==> config.mk <==
export PLATFORM = ihp-sg13g2
export DESIGN_NAME = dds_ctrl_flat
export DESIGN_NICKNAME = d
export VERILOG_FILES = /design/src/rtl/dds_ctrl_if.sv /design/src/rtl/dds_ctrl.sv /design/src/flat_wrapper.sv
export SDC_FILE = /design/constraint.sdc
export NUM_CORES = 1
export LEC_CHECK = 0
export BUFFER_PORTS_ARGS = -buffer_cell sg13g2_buf_4
export CORE_UTILIZATION = 55
export DETAILED_ROUTE_END_ITERATION = 16
export PLACE_DENSITY = 0.76
export SYNTH_ARGS = -nofsm -noshare
export SYNTH_HDL_FRONTEND = slang
export SYNTH_SLANG_ARGS = --single-unit
==> constraint.sdc <==
create_clock -name clk -period 2.3 [get_ports clk]
set_input_delay 0.345 -clock clk [delete_from_list [all_inputs] [get_ports clk]]
set_output_delay 0.345 -clock clk [all_outputs]
set_load 0.1 [all_outputs]
==> src/rtl/dds_ctrl_if.sv <==
// ---------------------------------------------------------------------------
// dds_ctrl_if
// Bundles the soft-processor output-port bus with the three-wire DDS link.
//   port_id      : processor port address          (master -> slave)
//   out_port     : processor write data            (master -> slave)
//   write_strobe : one-cycle write qualifier       (master -> slave)
//   FSYNC        : frame sync to DDS, active low   (slave -> master)
//   SCLK         : serial clock to DDS, idles high (slave -> master)
//   SDATA        : serial data to DDS, MSB first   (slave -> master)
// ---------------------------------------------------------------------------
interface dds_ctrl_if;
    logic [7:0] port_id;
    logic [7:0] out_port;
    logic       write_strobe;
    logic       FSYNC;
    logic       SCLK;
    logic       SDATA;

    modport master (
        output port_id, out_port, write_strobe,
        input  FSYNC, SCLK, SDATA
    );

    modport slave (
        input  port_id, out_port, write_strobe,
        output FSYNC, SCLK, SDATA
    );
endinterface

==> src/rtl/dds_ctrl.sv <==
// ---------------------------------------------------------------------------
// dds_ctrl
// Captures 16-bit control words written over the processor output-port bus
// and shifts them MSB-first to an AD9833-class DDS on FSYNC/SCLK/SDATA.
// A single pending slot lets the processor submit a word while a frame is
// still in flight (last write wins).
//   clk : system clock, rising edge
//   rst : synchronous, active-high reset
//   bus : dds_ctrl_if.slave (port_id/out_port/write_strobe in,
//         FSYNC/SCLK/SDATA out)
// Parameters: PORT_HI / PORT_LO port addresses, CLK_DIV = SCLK half-period
// in clk cycles (1..255).
// ---------------------------------------------------------------------------
module dds_ctrl #(
    parameter logic [7:0]  PORT_HI = 8'h10,
    parameter logic [7:0]  PORT_LO = 8'h11,
    parameter int unsigned CLK_DIV = 4
) (
    input  logic      clk,
    input  logic      rst,
    dds_ctrl_if.slave bus
);
    typedef enum logic [2:0] {S_IDLE, S_SETUP, S_LOW, S_HIGH, S_GAP} state_t;

    localparam logic [7:0] DIV_LAST = 8'(CLK_DIV - 1);

    state_t      state_q, state_d;
    logic [7:0]  div_q, div_d;
    logic [3:0]  bit_q, bit_d;
    logic [15:0] shift_q, shift_d;
    logic [7:0]  hi_q, hi_d;
    logic        pend_q, pend_d;
    logic [15:0] pend_word_q, pend_word_d;
    logic        fsync_q, sclk_q, sdata_q;
    logic        fsync_d, sclk_d, sdata_d;

    logic        wr_hi, wr_lo, div_done;
    logic [15:0] sub_word;

    assign wr_hi    = bus.write_strobe && (bus.port_id == PORT_HI);
    assign wr_lo    = bus.write_strobe && (bus.port_id == PORT_LO);
    assign sub_word = {hi_q, bus.out_port};
    assign div_done = (div_q == 8'd0);

    assign bus.FSYNC = fsync_q;
    assign bus.SCLK  = sclk_q;
    assign bus.SDATA = sdata_q;

    // State register (pins are registered too, one cycle behind the state)
    always_ff @(posedge clk) begin
        if (rst) begin
            state_q     <= S_IDLE;
            div_q       <= '0;
            bit_q       <= '0;
            shift_q     <= '0;
            hi_q        <= '0;
            pend_q      <= 1'b0;
            pend_word_q <= '0;
            fsync_q     <= 1'b1;
            sclk_q      <= 1'b1;
            sdata_q     <= 1'b0;
        end else begin
            state_q     <= state_d;
            div_q       <= div_d;
            bit_q       <= bit_d;
            shift_q     <= shift_d;
            hi_q        <= hi_d;
            pend_q      <= pend_d;
            pend_word_q <= pend_word_d;
            fsync_q     <= fsync_d;
            sclk_q      <= sclk_d;
            sdata_q     <= sdata_d;
        end
    end

    // Next-state logic
    always_comb begin
        state_d     = state_q;
        div_d       = div_q;
        bit_d       = bit_q;
        shift_d     = shift_q;
        hi_d        = hi_q;
        pend_d      = pend_q;
        pend_word_d = pend_word_q;

        if (wr_hi) hi_d = bus.out_port;

        // A submitted word is parked by default; the IDLE/GAP branches below
        // clear the slot again when the word is launched in the same cycle.
        if (wr_lo) begin
            pend_d      = 1'b1;
            pend_word_d = sub_word;
        end

        if (!div_done) div_d = div_q - 8'd1;

        case (state_q)
            S_IDLE: begin
                if (wr_lo) begin
                    state_d = S_SETUP;
                    div_d   = DIV_LAST;
                    bit_d   = 4'd15;
                    shift_d = sub_word;
                    pend_d  = 1'b0;
                end
            end
            S_SETUP: begin
                if (div_done) begin
                    state_d = S_LOW;
                    div_d   = DIV_LAST;
                end
            end
            S_LOW: begin
                if (div_done) begin
                    state_d = S_HIGH;
                    div_d   = DIV_LAST;
                    // bit0 is held through the final HIGH (FSYNC hold time)
                    if (bit_q != 4'd0) shift_d = {shift_q[14:0], 1'b0};
                end
            end
            S_HIGH: begin
                if (div_done) begin
                    div_d = DIV_LAST;
                    if (bit_q == 4'd0) begin
                        state_d = S_GAP;
                    end else begin
                        state_d = S_LOW;
                        bit_d   = bit_q - 4'd1;
                    end
                end
            end
            S_GAP: begin
                if (div_done) begin
                    // A write landing in the last GAP cycle is newer than the
                    // pending word, so it wins and launches without delay.
                    if (wr_lo || pend_q) begin
                        state_d = S_SETUP;
                        div_d   = DIV_LAST;
                        bit_d   = 4'd15;
                        shift_d = wr_lo ? sub_word : pend_word_q;
                        pend_d  = 1'b0;
                    end else begin
                        state_d = S_IDLE;
                    end
                end
            end
            default: state_d = S_IDLE;
        endcase
    end

    // Output logic, registered into the pin flops
    always_comb begin
        fsync_d = 1'b1;
        sclk_d  = 1'b1;
        sdata_d = 1'b0;
        case (state_q)
            S_SETUP, S_HIGH: begin
                fsync_d = 1'b0;
                sdata_d = shift_q[15];
            end
            S_LOW: begin
                fsync_d = 1'b0;
                sclk_d  = 1'b0;
                sdata_d = shift_q[15];
            end
            default: ;
        endcase
    end
endmodule

==> src/flat_wrapper.sv <==
// flat-port wrapper written by rule: the top's interface ports become plain ports
module dds_ctrl_flat 
#(
    parameter logic [7:0]  PORT_HI = 8'h10,
    parameter logic [7:0]  PORT_LO = 8'h11,
    parameter int unsigned CLK_DIV = 4
)
  (clk, rst, bus_port_id, bus_out_port, bus_write_strobe, bus_FSYNC, bus_SCLK, bus_SDATA);
  dds_ctrl_if bus_i ();
  input  logic clk;
  input  logic rst;
  input wire logic [$bits(bus_i.port_id)-1:0] bus_port_id;
  input wire logic [$bits(bus_i.out_port)-1:0] bus_out_port;
  input wire logic [$bits(bus_i.write_strobe)-1:0] bus_write_strobe;
  output wire logic [$bits(bus_i.FSYNC)-1:0] bus_FSYNC;
  output wire logic [$bits(bus_i.SCLK)-1:0] bus_SCLK;
  output wire logic [$bits(bus_i.SDATA)-1:0] bus_SDATA;
  assign bus_i.port_id = bus_port_id;
  assign bus_i.out_port = bus_out_port;
  assign bus_i.write_strobe = bus_write_strobe;
  assign bus_FSYNC = bus_i.FSYNC;
  assign bus_SCLK = bus_i.SCLK;
  assign bus_SDATA = bus_i.SDATA;
  dds_ctrl #(.PORT_HI(PORT_HI), .PORT_LO(PORT_LO), .CLK_DIV(CLK_DIV)) u_core (.clk(clk), .rst(rst), .bus(bus_i));
endmodule
Word-level counts from Yosys, hierarchy flattened
Index checks and enable logic that the tools add are counted. W data, S select, Z words.

Add/subtract/negate cells: 2. Equality and inequality tests: 14. Multiplexer cells: 34. Bitwise logic cells: 1. Reduce and logical (&&, ||, !) cells: 14.

Operator list (number): $mux W16 (6); $pmux W16 S3 (1); $mux W8 (5); $pmux W8 S3 (1); $mux W4 (5); $mux W3 (6); $eq A8 B5 Y1 const B (2); $pmux W3 S5 (1); $ne A2 B1 Y1 const B (7); $pmux W4 S3 (1); $reduce_and A6 Y1 (2); $logic_not A8 Y1 (1); $sub A8 B1 Y8 const B (1); $mux W1 (7); $eq A3 B2 Y1 const B (2); $reduce_bool A3 Y1 (2); $reduce_and A5 Y1 (1); $logic_not A4 Y1 (1); $reduce_bool A4 Y1 (1); $sub A4 B1 Y4 const B (1); $eq A3 B1 Y1 const B (1); $eq A3 B3 Y1 const B (1); $logic_not A3 Y1 (1); $reduce_or A3 Y1 (1); 6 further kinds (7).

Bits in registers: 59. Logic and storage cells: 75.

Depth between registers and ports, before layout
Gate-level depths: netlist (run 1).

Depth after elaboration: 6. Gate-level depth with buffers: 10.

Worst setup path after synthesis (run 1)
Ideal clock, no wire load.

Path type: input to register. Start point: input port bus_port_id[2]. End point: register u_core.shift_q[10]. Arrival: 1.492 ns. Data required time: 2.171 ns. Path slack: 0.680 ns. Stages on the path: 9. Path buffers: 3. Cells stage by stage: or2_1 nor4_2 a221oi_1 or4_1 buf_4 or2_1 buf_4 buf_8 o21ai_1.

Cells in the longest elaborated chain, start to end: 6. Elaborated cells on any way between the ends: 10. Classes of those cells: eq/ne (3); mux (4); reduce/logical (3).

RTL lines: start, declared (line flat_wrapper.sv:12) `input wire logic [$bits(bus_i.port_id)-1:0] bus_port_id;`; $eq A8 B5 Y1 (*) (line dds_ctrl.sv:41) `assign wr_lo = bus.write_strobe && (bus.port_id == PORT_LO);`; $logic_and A1 B1 Y1 (*) (line dds_ctrl.sv:41); $mux W16 (line dds_ctrl.sv:140) `shift_d = wr_lo ? sub_word : pend_word_q;`; $mux W16 (line dds_ctrl.sv:136) `if (wr_lo || pend_q) begin`; $mux W16 (line dds_ctrl.sv:133) `if (div_done) begin`; $pmux W16 S3 (line dds_ctrl.sv:97) `case (state_q)`; end signal, assigned (line dds_ctrl.sv:66) `shift_q <= shift_d;`; end, declared (line dds_ctrl.sv:30) `logic [15:0] shift_q, shift_d;`.

Every way passes the cells marked *; elsewhere a longest branch is shown, timed or not. The select of a mux whose other input is x is not followed. A chain may end at the register's enable or synchronous reset.

Worst setup path in the final report (run 1)
Start point: register u_core.div_q[0]. End point: register u_core.shift_q[7].

Cells in the longest elaborated chain, start to end: 3. Elaborated cells on any way between the ends: 4. Classes of those cells: eq/ne (2); reduce/logical (2).

RTL lines: start, declared (line dds_ctrl.sv:28) `logic [7:0] div_q, div_d;`; start signal, assigned (line dds_ctrl.sv:64) `div_q <= div_d;`; $logic_not A8 Y1 (*) (line dds_ctrl.sv:43) `assign div_done = (div_q == 8'd0);`; $ne A2 B1 Y1 (no source line); $reduce_and A6 Y1 (no source line) (*).

Every way passes the cells marked *; elsewhere a longest branch is shown, timed or not.

==> results_dict.tcl, run 1 <==
set metrics [dict create \
    core.rowCount 26 \
    nNetsFinal 461 \
    crit_fanout 8 \
    report.final.hold_viol_count 0 \
    whs_ps 173 \
    postCtsSetupRepairBufs 0 \
    clockBufferDepth 2 \
    yosysTopAreaCell "dfrbpq_1" \
    pin_count 22 \
    reg2reg_slack_ps 530 \
    antennaDiodeCount 0 \
    yosysWarnings 1 \
    synth.avg_cell_area_um2 16.4 \
    hp-class "input pin to flip-flop" \
    syn-cell-area_um2 5610 \
    setup_viol 0 \
    routed_via_density 5.95 \
    max_freq_mhz 565 \
    vdd_ir_drop_max_mv 3.56 \
    relSlewSlack_pct 85.6 \
    path_common_cell "or4_1" \
    die_h_um 136 \
    dieArea_um2 18500 \
    routedWlPerCell_um 22.1 \
    root_buffer "buf_4" \
    clkTransAtPathRegs_ps 30 \
    gp_congestion 0.453 \
    tritoncts "built" \
    htree_levels 4 \
    worstPathArrival_ps 1950 \
    fanout_violations 1 \
    crit_path_max_incr_delay_ps 330 \
    status "complete, but fails checks" \
    drt-total-wl_um 9850 \
    synth_cell_types 32 \
    cts-hold-fix-buffers 0 \
    firstDrtPassIters 4 \
    crit_path_end_kind "flip-flop" \
    cap_violations 0 \
    leakage_nw 226 \
    ant_nets 0 \
    violations "fanout limit" \
    cp_cell_sequence "or4_1, nor4_1, nor2b_1, or4_1, or2_1, buf_1, o21ai_1" \
    cellInternalPower_w 0.00207 \
    worst_pin_slew_ps 361 \
    post_cts_resized 0 \
    switching_share_pct 17.8 \
    port_buffers 21 \
    layout_common_cells "dfrbpq_1 (59), tiehi (59), nand2_1 (42), a21oi_1 (30), buf_1 (29)" \
    start_kind "flip-flop" \
    combinationalPowerShare_pct 9.3 \
    overflow 0 \
    grt_first_pass_wirelength_um 16300 \
    layout_min_cycle_time_ps 1770 \
    crit_type "flip-flop to flip-flop" \
    power_switching_w 0.000448 \
    grt_usage_pct 7.92 \
    setup_tns_ps 0 \
    insertion_delay_ps 320 \
    synth_top_area_share_pct 51.6 \
    remaining_drc_errors 0 \
    well_tap_count 0 \
    seqPwrFrac_pct 58.2 \
    ys_ff_latch 59 \
    clock_sinks 59 \
    coreArea_um2 9860 \
    rsz0062_at_grt "false" \
    die_w_um 136 \
    power.density_nw_per_um2 374 \
    yosysSeqAreaShare_pct 51.6 \
    drive_gt1_share_pct 8.99 \
    hpwl_um 7270 \
    grt_max_degree 17 \
    netlist_instances 341 \
    period_share_pct 76.9 \
    vias 2648 \
    p_clk_share_pct 32.5 \
    syn2layout_area_growth_pct 20.2 \
    clock-skew-final_ps 3.89 \
    drt_iter0_markers 219 \
    ys_top_cells_by_area "dfrbpq_1 (52%), nand2_1 (5.4%), a21oi_1 (4.9%)" \
    slew_viol_final 0 \
    antenna_found_initial 0 \
    required_ps 2480 \
    initial_utilization_pct 56.9 \
    cp_slowest_cell "or4_1" \
    grt_pass1_vias 2653 \
    numCtsBuffers 17 \
]
[layout make-up]
type / count / area (um^2)
fillers: 496 / 3120
tie cells: 59 / 428
multi-input cells: 235 / 2380
clock buffers: 17 / 392
repair buffers: 50 / 515
clock inverters: 5 / 27.2
flip-flops and latches: 59 / 2890
inverters: 20 / 109
[path summary, 6_finish.rpt]
check,start,to,cells after the start
setup reg to reg,u_core.div_q[0],u_core.shift_q[7],7
setup / recovery,u_core.div_q[0],u_core.shift_q[7],7
hold / removal,rst,u_core.pend_word_q[0],2
hold reg to reg,u_core.div_q[7],u_core.div_q[7],1
[registers in the layout, indices dropped and copies added, names as in the netlist, 3 cells and up]
| name | flops |
|---|---|
| u_core.pend_word_q | 16 |
| u_core.shift_q | 16 |
| u_core.div_q | 8 |
| u_core.hi_q | 8 |
| u_core.bit_q | 4 |
| u_core.state_q | 3 |
[layer usage]
metal	share of wire (%)	vias to the layer above	track usage [%]	wire length, um
Metal1	-	1399	-	-
Metal2	57	1200	21.2	5660
Metal3	40	49	11.6	3950
Metal4	2.4	0	0	241
Metal5	0	-	0	0
[cell families after synthesis]
group / share of synthesized area [%]
other: 0.129
buffers and inverters: 5.96
AO/OA/AOI/OAI: 17.2
XOR/XNOR: 0.777
flip-flops: 51.6
multiplexers: 2.59
AND/OR/NAND/NOR: 21.8
[critical path, delay by kind of cell (launching register included)]
family,cells,cell delay [ps]
buffers and inverters,1,200
AO/OA/AOI/OAI,1,150
AND/OR/NAND/NOR,5,1040
flip-flops,1,220
[cell usage after synthesis (all sizes together)]
cell    number
a22oi       17
or4          3
and4         2
buf         26
or3          1
tiehi        1
a221oi      18
a21o         1
or2          6
and3         1
nand2       42
nor3        11
xor2         1
and2         3
nor2b       17
nand3b      16
mux2         8
dfrbpq      59
xnor2        2
nand3        4
a21oi       30
nand2b       9
inv         20
nor4         4
nor2        11
nand4        2
o21ai       26
[stage by stage]
| step | total power [W] | instances | util (%) | cell area, um^2 | worst slack [ps] |
|---|---|---|---|---|---|
| finish | 0.00252 | 445 | 68.3 | 6740 | 531 |
| global route | 0.00261 | 445 | 68.3 | 6740 | 394 |
| CTS | 0.00254 | 445 | 68.3 | 6740 | 530 |
| detailed placement | 0.00171 | 423 | 64.1 | 6320 | 428 |
| global placement | 0.00170 | 423 | 64.1 | 6320 | 471 |
| floorplan | 0.00165 | 399 | - | 6030 | 680 |
[power groups by stage]
stage	sequential [W]	combinational, W	clock [W]
finish	0.00147	0.000234	0.000819
global route	0.00147	0.000260	0.000882
floorplan	0.00148	0.000178	0
global placement	0.00148	0.000223	0
CTS	0.00147	0.000229	0.000839
detailed placement	0.00148	0.000228	0
Note: power is estimated with default switching activity, not from simulation.
==> run 2, diff against run 1 <==
--- a/config.mk
+++ b/config.mk
@@ -5,10 +5,11 @@
 export SDC_FILE = /design/constraint.sdc
 export NUM_CORES = 1
 export LEC_CHECK = 0
+export ABC_AREA = 1
 export BUFFER_PORTS_ARGS = -buffer_cell sg13g2_buf_4
-export CORE_UTILIZATION = 55
+export CORE_UTILIZATION = 54
 export DETAILED_ROUTE_END_ITERATION = 16
-export PLACE_DENSITY = 0.76
+export PLACE_DENSITY = 0.77
 export SYNTH_ARGS = -nofsm -noshare
 export SYNTH_HDL_FRONTEND = slang
 export SYNTH_SLANG_ARGS = --single-unit
==> constraint.sdc (replaced) <==
create_clock -name clk -period 1.4 [get_ports clk]
set_input_delay 0.21 -clock clk [delete_from_list [all_inputs] [get_ports clk]]
set_output_delay 0.21 -clock clk [all_outputs]
set_load 0.1 [all_outputs]
==> results_dict.tcl, run 2 <==
set metrics [dict create \
    pin_count 22 \
    max_freq_mhz 775 \
    post_cts_resized 0 \
    vias 2650 \
    fillers 560 \
    initial_utilization_pct 55.3 \
    hpwl_um 6880 \
    drive_gt1_share_pct 20.0 \
    routedWlPerCell_um 17.2 \
    routed_via_density 5.09 \
    port_buffers 21 \
    antenna_found_initial 0 \
    syn-cell-area_um2 5850 \
    crit_start "u_core.div_q[0]" \
    grt_max_degree 17 \
    reg2reg_slack_ps 110 \
    leakage_nw 250 \
    layout_common_cells "nand2_1 (69), dfrbpq_1 (59), tiehi (59), inv_1 (48), o21ai_1 (44)" \
    timing.final.ws_setup_ps 110 \
    relSlewSlack_pct 91.1 \
    numCtsBuffers 17 \
    status "complete, but fails checks" \
    nNetsFinal 537 \
    rsz0062_at_grt "false" \
    period_share_pct 92.1 \
    yosysWarnings 1 \
    setup_viol 0 \
    ant_nets 0 \
    crit_path_end_kind "flip-flop" \
    vdd_ir_drop_max_mv 13.9 \
    final_util_pct 67.1 \
    yosysTopAreaCell "dfrbpq_1" \
    largest_registers "u_core.pend_word_q x16, u_core.shift_q x16" \
    remaining_drc_errors 0 \
    min_from "rst" \
    well_tap_count 0 \
    coreArea_um2 10600 \
    clock_sinks 59 \
    synth_top_area_share_pct 49.4 \
    yosysSeqAreaShare_pct 49.4 \
    worstPathArrival_ps 1500 \
    synth_cell_types 25 \
    power.density_nw_per_um2 741 \
    crit_fanout 7 \
    start_kind "flip-flop" \
    grt_pass1_vias 2766 \
    insertion_delay_ps 330 \
    layout_min_cycle_time_ps 1290 \
    tritoncts "built" \
    slew_viol_final 0 \
    violations "fanout limit" \
    cts-hold-fix-buffers 0 \
    required_ps 1610 \
    grt_usage_pct 7.02 \
    cap_violations 0 \
    hp-class "input pin to flip-flop" \
    worst_pin_slew_ps 223 \
    clock-skew-final_ps 7.60 \
    htree_levels 4 \
    synth_most_common_cell "nand2_1" \
    core.rowCount 27 \
    dieArea_um2 19300 \
    netlist_instances 404 \
    setup_tns_ps 0 \
    grt_first_pass_wirelength_um 15600 \
    firstDrtPassIters 4 \
    syn2layout_area_growth_pct 21.4 \
    ys_ff_latch 59 \
    antennaDiodeCount 0 \
    synth.avg_cell_area_um2 14.5 \
    whs_ps 37.5 \
    clockBufferDepth 2 \
    root_buffer "buf_4" \
    drt-total-wl_um 8990 \
    fanout_violations 1 \
    clkTransAtPathRegs_ps 30 \
    pre_cts_ws_ps -12.6 \
    gp_congestion 0.527 \
    synth_common_cells "nand2_1 (69), dfrbpq_1 (59), o21ai_1 (44)" \
    p_total_w 0.00526 \
    report.final.hold_viol_count 0 \
    drt_iter0_markers 139 \
    ys.flop_type "dfrbpq_1" \
    ys_top_cells_by_area "dfrbpq_1 (49%), nand2_1 (8.6%), o21ai_1 (6.8%)" \
    die_h_um 139 \
    overflow 0 \
    r2r_start "u_core.div_q[0]" \
    crit_type "flip-flop to flip-flop" \
    die_w_um 139 \
    final_common_cell "nand2_1" \
]
## run 2: cell families (layout without fill, tap and decap cells)
| kind of cell | after synthesis | after routing | synth area share, % |
|---|---|---|---|
| AND/OR/NAND/NOR | 198 | 198 | 29.2 |
| other | 1 | 59 | 0.124 |
| buffers and inverters | 62 | 121 | 7.97 |
| AO/OA/AOI/OAI | 82 | 82 | 12.8 |
| XOR/XNOR | 2 | 2 | 0.496 |
| flip-flops | 59 | 59 | 49.4 |
## run 2: where the power goes
group	switching (W)	internal, W
Sequential	0.000116	0.00272
Clock	0.000486	0.000870
Combinational	0.000652	0.000419
## run 2: metal layers
layer | up-vias | GRT usage [%] | wire [um]
Metal5 | - | 0 | 0
Metal4 | 0 | 0.0482 | 120
Metal3 | 31 | 11.0 | 3940
Metal2 | 1120 | 17.9 | 4930
Metal1 | 1499 | - | -
## run 2: final timing paths
kind | to | depth (start not counted)
max reg2reg | u_core.shift_q[15] | 9
min reg2reg | u_core.bus.SDATA | 1
min | u_core.state_q[1] | 2
max | u_core.shift_q[15] | 9
## run 2: area by class of cell
type	count	area (um^2)	area share [%]
Timing Repair Buffer	54	631	8.89
Multi-Input combinational cell	282	2490	35.0
Tie cell	59	428	6.03
Clock buffer	17	392	5.52
Sequential cell	59	2890	40.7
Clock inverter	5	27.2	0.383
Inverter	45	249	3.50
## run 2: per-stage QoR
step                area [um^2]  cells
global route               7100    521
detailed placement         6650    496
CTS                        7070    518
floorplan                  6270    462
finish                     7100    521
global placement           6650    496
## run 2: worst max-delay path, stage by stage, from the launching register on
cell and delay [ps]:
dfrbpq_1 210, nor2_2 90, nand4_1 150, nor3_2 160, a21oi_2 90, nor2_2 170, buf_4 170, nand2_1 60
nand2_1 60, nor2_2 30
## run 2: timing repair
action,in CTS,in global routing
setup buffers,0,3
setup endpoints to repair,0,12
endpoints found under the hold margin,0,0
==> run 3, diff against run 2 <==
--- a/config.mk
+++ b/config.mk
@@ -9,7 +9,7 @@
 export BUFFER_PORTS_ARGS = -buffer_cell sg13g2_buf_4
 export CORE_UTILIZATION = 54
 export DETAILED_ROUTE_END_ITERATION = 16
-export PLACE_DENSITY = 0.77
+export PLACE_DENSITY = 0.82
 export SYNTH_ARGS = -nofsm -noshare
 export SYNTH_HDL_FRONTEND = slang
 export SYNTH_SLANG_ARGS = --single-unit
==> results_dict.tcl, run 3 (synthesized netlist as in run 2, its figures left out) <==
set metrics [dict create \
    die_w_um 139 \
    path_common_cell "nor2_2" \
    combinationalPowerShare_pct 20.5 \
    violations "fanout limit" \
    worstPathArrival_ps 1490 \
    r2r_cells 10 \
    coreArea_um2 10600 \
    grt_usage_pct 7.16 \
    grt_pass1_vias 2844 \
    root_buffer "buf_4" \
    p_clk_share_pct 25.6 \
    power.density_nw_per_um2 744 \
    firstDrtPassIters 4 \
    min_from "rst" \
    setup_viol 0 \
    overflow 0 \
    clockBufferDepth 2 \
    period_share_pct 91.1 \
    switching_share_pct 24.1 \
    ant_nets 0 \
    htree_levels 4 \
    drt-total-wl_um 9370 \
    whs_path_depth 2 \
    layout_min_cycle_time_ps 1280 \
    drt_iter0_markers 143 \
    setup_tns_ps 0 \
    post_dp_cell_area_um2 6610 \
    final_util_pct 67.0 \
    required_ps 1610 \
    stdcell_area_um2 7090 \
    relSlewSlack_pct 91.5 \
    dp.cells 499 \
    layout_common_cells "nand2_1 (69), dfrbpq_1 (59), tiehi (59), inv_1 (48), o21ai_1 (44)" \
    leakage_nw 250 \
    crit_path_max_incr_delay_ps 210 \
    routedWlPerCell_um 17.7 \
    fanout_violations 1 \
    clock-skew-final_ps 6.95 \
    cap_violations 0 \
    cp_cell_sequence "nor2_2, nand4_1, nor3_2, a21oi_2, nor2_2, buf_2, buf_2, nand2_1, nand2_1, nor2_2" \
    grt_first_pass_wirelength_um 16000 \
    core.rowCount 27 \
    nNetsFinal 545 \
    crit_fanout 6 \
    crit_path_end_kind "flip-flop" \
    pin_count 22 \
    initial_utilization_pct 55.3 \
    whs_ps 36.6 \
    reg2reg_slack_ps 120 \
    remaining_drc_errors 0 \
    report.final.hold_viol_count 0 \
    gp_congestion 0.472 \
    crit_type "flip-flop to flip-flop" \
    dieArea_um2 19300 \
    worst_pin_slew_ps 212 \
    max_freq_mhz 784 \
    seqPwrFrac_pct 53.9 \
    routed_via_density 5.24 \
    power_switching_w 0.00127 \
    largest_registers "u_core.pend_word_q x16, u_core.shift_q x16" \
    drive_gt1_share_pct 18.7 \
    reg2reg_to "u_core.shift_q[15]" \
    antennaDiodeCount 0 \
    cp_slowest_cell "dfrbpq_1" \
    vdd_ir_drop_max_mv 7.06 \
    hp-class "input pin to flip-flop" \
    status "complete, but fails checks" \
    tritoncts "built" \
    start_kind "flip-flop" \
    numCtsBuffers 17 \
    vias 2773 \
    cellInternalPower_w 0.00400 \
    insertion_delay_ps 330 \
    hpwl_um 7030 \
    final-instance-count-excl-fill 529 \
    clock_sinks 59 \
    clkTransAtPathRegs_ps 30 \
    well_tap_count 0 \
    slew_viol_final 0 \
    die_h_um 139 \
    final_common_cell "nand2_1" \
    grt_max_degree 17 \
    syn2layout_area_growth_pct 21.2 \
    r2r_start "u_core.div_q[0]" \
    antenna_found_initial 0 \
    worstHoldEndpoint "u_core.div_q[1]" \
    port_buffers 21 \
]
[run 3: cell types whose count changed in the layout (fill, tap and decap cells not counted)]
| cell | delta |
|---|---|
| buf_1 | +13 |
| buf_2 | +3 |
| buf_4 | -6 |
| buf_8 | -2 |
[run 3: worst max-delay path: cells and delay by family (launching register included)]
family	cells	cell delay [ps]
buffers and inverters	2	230
AND/OR/NAND/NOR	7	610
AO/OA/AOI/OAI	1	100
flip-flops	1	210
[run 3: per-layer routing]
layer   GRT usage [%]  vias to the layer above  routed length [um]
Metal1              -                     1509                   -
Metal2           19.2                     1203                5260
Metal3           10.5                       61                3780
Metal4              0                        0                 320
Metal5              0                        -                   0
[run 3: final cells by class]
type / count / area (um^2)
timing repair buffer: 62 / 619
clock buffer: 17 / 392
tie: 59 / 428
clock inverter: 5 / 27.2
sequential: 59 / 2890
multi-input combinational: 282 / 2490
inverter: 45 / 249
fill: 549 / 3490
[run 3: power by group through the flow]
stage	logic, W	clock network (W)	registers, W
after floorplan	0.000848	0	0.00285
after global placement	0.000997	0	0.00286
after detailed placement	0.00103	0	0.00287
after CTS	0.00105	0.00138	0.00284
after global routing	0.00122	0.00146	0.00287
final	0.00108	0.00135	0.00284
[run 3: worst max-delay path by stage]
stage,start,endpoint,slack (ps),depth (start not counted)
4_1_cts,u_core.div_q[0],u_core.shift_q[1],20,9
6_report,u_core.div_q[0],u_core.shift_q[15],120,10
2_1_floorplan,u_core.div_q[0],u_core.shift_q[10],220,9
3_5_place_dp,bus_port_id[6],u_core.shift_q[6],-80,12
3_3_place_gp,bus_port_id[6],u_core.shift_q[0],-30,12
5_1_grt,u_core.div_q[0],u_core.shift_q[11],-20,9
[run 3: timing repair]
action	in CTS	in global routing
hold endpoints to repair	0	0
gates resized for setup	0	1
endpoints found under the setup margin	0	16
setup buffers	0	8
hold buffers	0	0
[run 3: metrics by stage]
step | setup WS, ps | power, W
floorplan | 217 | 0.00370
global placement | -35.0 | 0.00386
detailed placement | -77.0 | 0.00390
CTS | 18.2 | 0.00528
global route | -17.6 | 0.00555
finish | 125 | 0.00528
